==> src/rtl/spi_seq.sv <==
// spi_seq: SPI transaction sequencer arbitrating two requesters onto a byte engine.
//
// Ports:
//   in_sclk            single clock, rising edge
//   rst                asynchronous active-high reset
//   req[1:0]           per-requester transaction request (level)
//   len0, len1         byte count per requester, 0 = nothing to do
//   tx_data0, tx_data1 next byte to send per requester
//   tx_pop[1:0]        pulse when the granted requester's byte is consumed
//   rx_data, rx_vld    received byte and its per-requester qualifier pulse
//   gnt[1:0]           one-hot grant, held for the whole transaction
//   done[1:0], err[1:0] end-of-transaction pulse, err on timeout abort
//   cs_n               SPI chip select, active low
//   w_stb, w_data      byte-engine write strobe and data
//   w_ack              byte-engine write complete
//   r_stb, r_data      byte-engine receive strobe and data
module spi_seq #(
  parameter int unsigned CS_SETUP = 2,
  parameter int unsigned CS_HOLD  = 2,
  parameter int unsigned TIMEOUT  = 32
) (
  input  logic       in_sclk,
  input  logic       rst,
  input  logic [1:0] req,
  input  logic [3:0] len0,
  input  logic [3:0] len1,
  input  logic [7:0] tx_data0,
  input  logic [7:0] tx_data1,
  output logic [1:0] tx_pop,
  output logic [7:0] rx_data,
  output logic [1:0] rx_vld,
  output logic [1:0] gnt,
  output logic [1:0] done,
  output logic [1:0] err,
  output logic       cs_n,
  output logic       w_stb,
  output logic [7:0] w_data,
  input  logic       w_ack,
  input  logic       r_stb,
  input  logic [7:0] r_data
);

  typedef enum logic [2:0] {
    StIdle, StSetup, StSend, StWait, StNext, StHold, StFin
  } state_e;

  localparam logic [3:0] SetupLast  = 4'(CS_SETUP - 1);
  localparam logic [3:0] HoldLast   = 4'(CS_HOLD - 1);
  localparam logic [5:0] TimeoutVal = 6'(TIMEOUT);

  state_e     state_q;
  logic       gidx_q;   // index of the granted requester
  logic       last_q;   // last requester served, loses the next tie
  logic       ack_q;    // sticky w_ack seen for the current byte
  logic       rx_q;     // sticky r_stb seen for the current byte
  logic       err_q;    // transaction aborted on timeout
  logic [3:0] rem_q;
  logic [3:0] cnt_q;
  logic [5:0] timer_q;

  logic [1:0] elig;
  logic [1:0] gsel;
  logic       pick;
  logic       ack_seen;
  logic       rx_seen;
  logic [5:0] timer_nxt;
  logic [7:0] tx_sel;

  always_comb begin
    elig      = {req[1] && (len1 != 4'd0), req[0] && (len0 != 4'd0)};
    pick      = (elig == 2'b11) ? ~last_q : elig[1];
    gsel      = gidx_q ? 2'b10 : 2'b01;
    tx_sel    = gidx_q ? tx_data1 : tx_data0;
    // Inputs arriving this cycle count, so ack and rx together exit at once.
    ack_seen  = ack_q | w_ack;
    rx_seen   = rx_q | r_stb;
    timer_nxt = (timer_q == 6'h3f) ? timer_q : timer_q + 6'd1;
  end

  always_ff @(posedge in_sclk or posedge rst) begin
    if (rst) begin
      state_q <= StIdle;
      gidx_q  <= 1'b0;
      last_q  <= 1'b1;
      ack_q   <= 1'b0;
      rx_q    <= 1'b0;
      err_q   <= 1'b0;
      rem_q   <= 4'd0;
      cnt_q   <= 4'd0;
      timer_q <= 6'd0;
      tx_pop  <= 2'b00;
      rx_data <= 8'd0;
      rx_vld  <= 2'b00;
      gnt     <= 2'b00;
      done    <= 2'b00;
      err     <= 2'b00;
      cs_n    <= 1'b1;
      w_stb   <= 1'b0;
      w_data  <= 8'd0;
    end else begin
      // Pulsed outputs default low every cycle.
      tx_pop <= 2'b00;
      rx_vld <= 2'b00;
      done   <= 2'b00;
      err    <= 2'b00;
      w_stb  <= 1'b0;
      case (state_q)
        StIdle: begin
          if (elig != 2'b00) begin
            gidx_q  <= pick;
            gnt     <= pick ? 2'b10 : 2'b01;
            rem_q   <= pick ? len1 : len0;
            cs_n    <= 1'b0;
            cnt_q   <= 4'd0;
            err_q   <= 1'b0;
            state_q <= StSetup;
          end
        end
        StSetup: begin
          if (cnt_q == SetupLast) begin
            w_stb   <= 1'b1;
            w_data  <= tx_sel;
            tx_pop  <= gsel;
            state_q <= StSend;
          end else begin
            cnt_q <= cnt_q + 4'd1;
          end
        end
        StSend: begin
          timer_q <= 6'd0;
          ack_q   <= 1'b0;
          rx_q    <= 1'b0;
          state_q <= StWait;
        end
        StWait: begin
          if (w_ack) begin
            ack_q <= 1'b1;
          end
          // Only the first receive strobe of a byte is delivered.
          if (r_stb && !rx_q) begin
            rx_q    <= 1'b1;
            rx_data <= r_data;
            rx_vld  <= gsel;
          end
          if (ack_seen && rx_seen) begin
            state_q <= StNext;
          end else if (timer_nxt == TimeoutVal) begin
            err_q   <= 1'b1;
            cnt_q   <= 4'd0;
            state_q <= StHold;
          end else begin
            timer_q <= timer_nxt;
          end
        end
        StNext: begin
          rem_q <= rem_q - 4'd1;
          if (rem_q != 4'd1) begin
            w_stb   <= 1'b1;
            w_data  <= tx_sel;
            tx_pop  <= gsel;
            state_q <= StSend;
          end else begin
            cnt_q   <= 4'd0;
            state_q <= StHold;
          end
        end
        StHold: begin
          if (cnt_q == HoldLast) begin
            cs_n    <= 1'b1;
            done    <= gsel;
            err     <= err_q ? gsel : 2'b00;
            state_q <= StFin;
          end else begin
            cnt_q <= cnt_q + 4'd1;
          end
        end
        StFin: begin
          gnt     <= 2'b00;
          last_q  <= gidx_q;
          state_q <= StIdle;
        end
        default: state_q <= StIdle;
      endcase
    end
  end

endmodule

==> config.mk <==
export PLATFORM = asap7
export DESIGN_NAME = spi_seq
export DESIGN_NICKNAME = d
export VERILOG_FILES = /design/src/rtl/spi_seq.sv
export SDC_FILE = /design/constraint.sdc
export NUM_CORES = 1
export LEC_CHECK = 0
export ABC_AREA = 1
export BUFFER_PORTS_ARGS = -buffer_cell BUFx2_ASAP7_75t_R
export CAP_MARGIN = 20
export CELL_PAD_IN_SITES_DETAIL_PLACEMENT = 1
export CELL_PAD_IN_SITES_GLOBAL_PLACEMENT = 1
export CORE_MARGIN = 1
export CORE_UTILIZATION = 44
export CORNER = BC
export DETAILED_ROUTE_END_ITERATION = 8
export PLACE_DENSITY = 0.94
export SLEW_MARGIN = 20
export SYNTH_ARGS = -nofsm -noshare
export SYNTH_HDL_FRONTEND = slang
export SYNTH_SLANG_ARGS = --single-unit
==> constraint.sdc <==
# times in ps, capacitances in fF
create_clock -name in_sclk -period 220 [get_ports in_sclk]
set_input_delay 44 -clock in_sclk [delete_from_list [all_inputs] [get_ports in_sclk]]
set_output_delay 44 -clock in_sclk [all_outputs]
set_load 3 [all_outputs]
==> results of run 1 <==
[layout make-up]
type / count / share of cell area
clock buffers: 6 / 0.0114
clock inverters: 2 / 0.00361
inverters: 63 / 0.0542
multi-input cells: 191 / 0.373
flip-flops and latches: 50 / 0.361
well taps: 70 / 0.0389
tie cells: 50 / 0.0417
repair buffers: 79 / 0.116
[per-layer routing]
metal,global-route usage,wire [um],share of wire
M2,0.177,325,0.37
M3,0.173,443,0.51
M4,0.0195,68,0.078
M5,0.0193,34,0.039
M6,0,0,0
M7,0,0,0
[synthesized netlist by cell type]
cell type    number
OR4x1             1
OA211x2           2
BUFx6f            3
NAND2x1          23
TIEHIx1           1
BUFx3             2
NAND3x1           2
NOR2x1           34
XNOR2x2           2
OAI21x1          28
AOI211x1          2
INVx1            58
OR4x2             1
INVx3             1
OA21x2            3
AND2x2           20
NAND2x2           2
OR2x2             1
NAND3x2           1
DFFASRHQNx1      50
OAI22x1           1
INVx2             4
NOR2x2            1
AO21x1           29
AND3x1            8
AO22x1            1
NOR3x1            1
BUFx2             3
XOR2x2            4
AOI21x1          17
AO21x2            7
[worst paths after layout]
check                                       start                endpoint  slack (ps)  cells past startpoint
min in group asynchronous                     rst     tx_pop[0]$_DFF_PP0_          15                      2
max in group asynchronous                     rst    cnt_q[0]$_DFFE_PP0P_         140                      3
min reg2reg                timer_q[3]$_DFFE_PP0P_  timer_q[3]$_DFFE_PP0P_          45                      1
min                                     r_data[5]  rx_data[5]$_DFFE_PP0P_           8                      2
max                        state_q[2]$_DFFE_PP0P_    rem_q[1]$_DFFE_PP0P_          11                      7
max reg2reg                state_q[2]$_DFFE_PP0P_    rem_q[1]$_DFFE_PP0P_          11                      7
[power breakdown]
part | internal, mW | leakage [nW] | switching [mW]
logic | 0.437 | 18.6 | 0.616
clock network | 0.0699 | 0.593 | 0.117
registers | 0.473 | 5.47 | 0.101
total | 0.980 | 24.6 | 0.834
[registers in the layout, summed over array words and instances, names as in the netlist]
register and count:
err_q 1, ack_q 1, err 2, w_data 8
done 2, rx_vld 2, rx_data 8, w_stb 1
rem_q 4, gidx_q 1, state_q 3, timer_q 6
gnt 2, tx_pop 2, rx_q 1, last_q 1
cnt_q 4, cs_n 1
[metrics by stage]
step / area [um^2] / total power [mW] / util
2_1_floorplan: 44.4 / 1.44 / -
3_3_place_gp: 51.7 / 1.61 / 0.563
3_5_place_dp: 51.7 / 1.64 / 0.563
4_1_cts: 52.5 / 1.82 / 0.571
5_1_grt: 52.5 / 1.89 / 0.571
6_report: 52.5 / 1.81 / 0.571
[logic make-up after synthesis]
kind of cell	after synthesis
AND/OR/NAND/NOR	95
buffers and inverters	71
XOR/XNOR	6
flip-flops	50
other	1
AO/OA/AOI/OAI	90
[critical path, stage by stage, from the launching register on]
cell,delay (ps)
DFFASRHQNx1,68
NAND2x1,25
NOR2x1,21
NAND2x1,19
NAND2x1,26
INVx1,17
OAI21x1,11
OAI21x1,10
==> impl_metrics.json, run 1 <==
{
  "die-area_um2": 139,
  "status": "finished, final reports clean",
  "synth_compound_area_frac": 0.229,
  "ys_ff_latch": 50,
  "vias": 3065,
  "cts_max_level": 2,
  "final_cell_mix": "BUFx2 (70), INVx1 (58), DFFASRHQNx1 (50), TIEHIx1 (50), NOR2x1 (34)",
  "ys_warn_count": 1,
  "cts_setup_buffers": 0,
  "die_w_um": 11.8,
  "cts.repair.resized": 0,
  "die_y_um": 11.8,
  "gp_congestion": 0.501,
  "synth_comb_area_leader": "compound AO/OA/AOI/OAI gates",
  "yosysSeqAreaShare": 0.449,
  "synth_fa_ha_area_frac": 0,
  "portBuffers": 65,
  "antenna_left": 0,
  "hold_viol": 0,
  "drv_cap": 0,
  "track_usage": 0.0801,
  "routed_via_density": 6.00,
  "path_clk_slew_ps": 38,
  "cts_buffer_depth": 2,
  "worstPathMaxFanout": 8,
  "p_leak_nw": 24.6,
  "final_cell_count_no_fill": 511,
  "synthSimpleGateAreaFrac": 0.212,
  "nets": 478,
  "worstSkewPairLatency_ps": 45,
  "worst_hold_path_type": "input port to register",
  "power.density_nw_per_um2": 34600,
  "layout_commonest_cell": "BUFx2",
  "whs_ps": 7.54,
  "drtIter0Drc": 62,
  "dp_hpwl_um": 710,
  "rsz0062_at_grt": "no",
  "relSlewSlack": 0.681,
  "hold_buffers": 0,
  "yosys.area_share.xor_xnor": 0.0228,
  "fin_crit_sh": 0.952,
  "synth_largest_area_cell": "DFFASRHQNx1",
  "synth.top_cell.area_share": 0.449,
  "ys_types": 31,
  "grt_pass1_wl_mm": 1.47,
  "grt_overflow_total": 0,
  "n_fill_cell": 695,
  "synth.area.top_cells": "DFFASRHQNx1 (45%), OAI21x1 (7.7%), NOR2x1 (7.0%)",
  "dr.pass1.iters": 3,
  "initial_utilization": 0.460,
  "critPathCaptureType": "register",
  "layout_min_cycle_time_ps": 209,
  "core_um2": 91.9,
  "required_ps": 253,
  "cts_root_buf": "BUFx2",
  "multi_input_area_um2": 19.6,
  "grt_max_degree": 20,
  "cp-start-kind": "register",
  "fmax_mhz": 4780,
  "setup_viol": 0,
  "tns_ps": 0,
  "syn_inst": 313,
  "placed_cells_incl_taps": 503,
  "cts_tree": "built",
  "syn_avg_cell_area_um2": 0.135,
  "seq_area_um2": 19.0,
  "cts_buffers": 5,
  "setup_ws_ps": 10.6,
  "drc": 0,
  "wl_um": 872,
  "drive_above_1_share": 0.308,
  "max_slew.worst_pin.slew_ps": 102,
  "cts_sinks": 50,
  "timing.final.max_slew_violations": 0,
  "arrival_ps": 242,
  "antenna_cells": 0,
  "syn_to_final_growth_pct": 24.2,
  "crit_type": "register to register",
  "rows": 35,
  "syn_area_um2": 42.3,
  "wl_per_cell_um": 1.71,
  "ios": 66,
  "ir_drop_mv": 9.04,
  "fin_worst_skew_ps": 6.54,
  "grt_pass1_vias": 3086,
  "pre_cts_slack_ps": 15.7
}
No activity file was read; power rests on OpenSTA's default activity.
==> inputs of run 2 (changes only) <==
--- a/config.mk
+++ b/config.mk
@@ -6,16 +6,17 @@
 export NUM_CORES = 1
 export LEC_CHECK = 0
 export ABC_AREA = 1
-export BUFFER_PORTS_ARGS = -buffer_cell BUFx2_ASAP7_75t_R
 export CAP_MARGIN = 20
 export CELL_PAD_IN_SITES_DETAIL_PLACEMENT = 1
 export CELL_PAD_IN_SITES_GLOBAL_PLACEMENT = 1
 export CORE_MARGIN = 1
-export CORE_UTILIZATION = 44
+export CORE_UTILIZATION = 50
 export CORNER = BC
 export DETAILED_ROUTE_END_ITERATION = 8
+export DONT_BUFFER_PORTS = 1
 export PLACE_DENSITY = 0.94
 export SLEW_MARGIN = 20
 export SYNTH_ARGS = -nofsm -noshare
 export SYNTH_HDL_FRONTEND = slang
 export SYNTH_SLANG_ARGS = --single-unit
+export TNS_END_PERCENT = 30
==> run 2 against run 1 <==
First-iteration DRC count decreased by 11%. Sequential share of layout area rose by 3.3 points. Utilization is 2.0 points higher. Combinational power decreased by 9%. Clock power decreased by 16%. Hold slack improved by 1.9 ps. Global-route usage rose by 0.082 points. Non-clock buffer count down 56.
==> impl_metrics.json, run 2 (same netlist as run 1, synthesis figures left out) <==
{
  "design_area_um2": 48.1,
  "antenna_cells": 0,
  "crit_type": "register to register",
  "n_fill_cell": 607,
  "hold_start": "w_ack",
  "switching_power_mw": 0.804,
  "wl_m2_um": 280,
  "wl_m4_um": 78,
  "p_leak_nw": 21.8,
  "arrival_ps": 243,
  "relSlewSlack": 0.783,
  "grt_max_degree": 23,
  "ios": 66,
  "power_frac_comb": 0.568,
  "antenna_left": 0,
  "cts_tree": "built",
  "wl_um": 801,
  "tns_ps": 0,
  "rsz0062_at_grt": "no",
  "path_clk_slew_ps": 35,
  "setup_viol": 0,
  "fin_worst_skew_ps": 5.02,
  "worstPathMaxFanout": 8,
  "cts_max_level": 2,
  "gp_congestion": 0.564,
  "worst_hold_path.num_cells": 2,
  "reg_top3": "rx_data: 8 flops, w_data: 8 flops, timer_q: 6 flops",
  "syn_to_final_growth_pct": 13.8,
  "vias": 2797,
  "grt_pass1_vias": 2807,
  "drv_cap": 0,
  "fin_util": 0.591,
  "p_sw_frac": 0.476,
  "grt_pass1_wl_mm": 1.32,
  "ir_drop_mv": 9.20,
  "wl_per_cell_um": 1.78,
  "intPower_mw": 0.885,
  "status": "finished, final reports clean",
  "pre_cts_slack_ps": 16.8,
  "dp_hpwl_um": 627,
  "worstSkewPairLatency_ps": 43,
  "r2r-start": "state_q[0]$_DFFE_PP0P_",
  "rr_worst_depth": 7,
  "layout_commonest_cell": "INVx1",
  "ff2ff_setup_slack_ps": 9,
  "critPathCaptureType": "register",
  "cts_buffer_depth": 2,
  "cp-start-kind": "register",
  "hold_end": "ack_q$_DFFE_PP0P_",
  "whs_ps": 9.43,
  "required_ps": 251,
  "drtIter0Drc": 55,
  "fin_crit_sh": 0.960,
  "rows": 33,
  "final_cell_mix": "INVx1 (58), DFFASRHQNx1 (50), TIEHIx1 (50), NOR2x1 (34), AO21x1 (29)",
  "m3_length_um": 403,
  "cts_root_buf": "BUFx2",
  "timing.final.max_slew_violations": 0,
  "setup_ws_ps": 8.81,
  "hold_viol": 0,
  "cts_buffers": 5,
  "clkPwrFrac": 0.093,
  "nets": 422,
  "routed_via_density": 6.20,
  "top_layer": "M5",
  "die_w_um": 11.2,
  "report.power.total_mw": 1.69,
  "power.density_nw_per_um2": 35200,
  "fmax_mhz": 4740,
  "initial_utilization": 0.520,
  "drive_above_1_share": 0.208,
  "worst_hold_path_type": "input port to register",
  "max_slew.worst_pin.slew_ps": 69.3,
  "grt_overflow_total": 0,
  "timing.rr.end": "rem_q[1]$_DFFE_PP0P_",
  "core_um2": 81.3,
  "layout_min_cycle_time_ps": 211,
  "track_usage": 0.0809,
  "portBuffers": 0,
  "cts_sinks": 50,
  "p_seq_frac": 0.339,
  "die-area_um2": 125,
  "dr.pass1.iters": 2,
  "final_cell_count_no_fill": 451,
  "die_y_um": 11.2,
  "drc": 0,
  "place_area_um2": 46.6,
  "placed_cells_incl_taps": 431
}
==> run 2: cell types whose count changed in the layout (fill, tap and decap cells not counted) <==
| cell | change |
|---|---|
| BUFx3 | -1 |
| INVx3 | +1 |
| INVx5 | -1 |
| BUFx2 | -54 |
| BUFx12 | -1 |
==> run 2: worst max path at each step <==
stage,start,to,slack [ps]
CTS,state_q[2]$_DFFE_PP0P_,rem_q[1]$_DFFE_PP0P_,6
floorplan,state_q[2]$_DFFE_PP0P_,timer_q[1]$_DFFE_PP0P_,22
detailed placement,state_q[2]$_DFFE_PP0P_,rem_q[1]$_DFFE_PP0P_,17
global placement,state_q[2]$_DFFE_PP0P_,rem_q[1]$_DFFE_PP0P_,23
finish,state_q[0]$_DFFE_PP0P_,rem_q[1]$_DFFE_PP0P_,9
global route,state_q[0]$_DFFE_PP0P_,rem_q[1]$_DFFE_PP0P_,0.4
==> run 2: worst max-delay path, stage by stage, from the launching register on <==
cell         delay, ps
DFFASRHQNx1         64
NAND2x1             27
NOR2x1              21
NAND2x1             22
NAND2x1             27
INVx1               16
OAI21x1             11
OAI21x1             10
==> run 2: final cells by class <==
| class | instances | area, um^2 | share of cell area |
|---|---|---|---|
| multi-input combinational | 191 | 19.6 | 0.407 |
| sequential | 50 | 19.0 | 0.394 |
| inverter | 63 | 2.84 | 0.0591 |
| tie | 50 | 2.19 | 0.0455 |
| timing repair buffer | 23 | 1.98 | 0.0412 |
| tap | 66 | 1.92 | 0.0400 |
| clock buffer | 6 | 0.437 | 0.00910 |
| clock inverter | 2 | 0.160 | 0.00334 |
==> run 2: timing repair <==
action / 4_1_cts / 5_1_grt
setup buffers: 0 / 2
hold buffers: 10 / 0
setup endpoints to repair: 0 / 1
endpoints found under the hold margin: 17 / 0
gates resized for setup: 0 / 0
==> run 2: power groups by stage <==
| stage | clock (mW) | combinational [mW] | sequential [mW] |
|---|---|---|---|
| 6_report | 0.157 | 0.960 | 0.573 |
| 5_1_grt | 0.165 | 1.01 | 0.582 |
| 4_1_cts | 0.159 | 0.952 | 0.578 |
| 3_5_place_dp | 0 | 0.946 | 0.587 |
| 3_3_place_gp | 0 | 0.931 | 0.582 |
| 2_1_floorplan | 0 | 0.864 | 0.575 |
==> run 2: metal layers <==
| metal | global-route usage | up-vias |
|---|---|---|
| M1 | - | 1069 |
| M2 | 0.169 | 1549 |
| M3 | 0.173 | 144 |
| M4 | 0.0227 | 35 |
| M5 | 0.0287 | 0 |
| M6 | 0 | 0 |
| M7 | 0 | - |
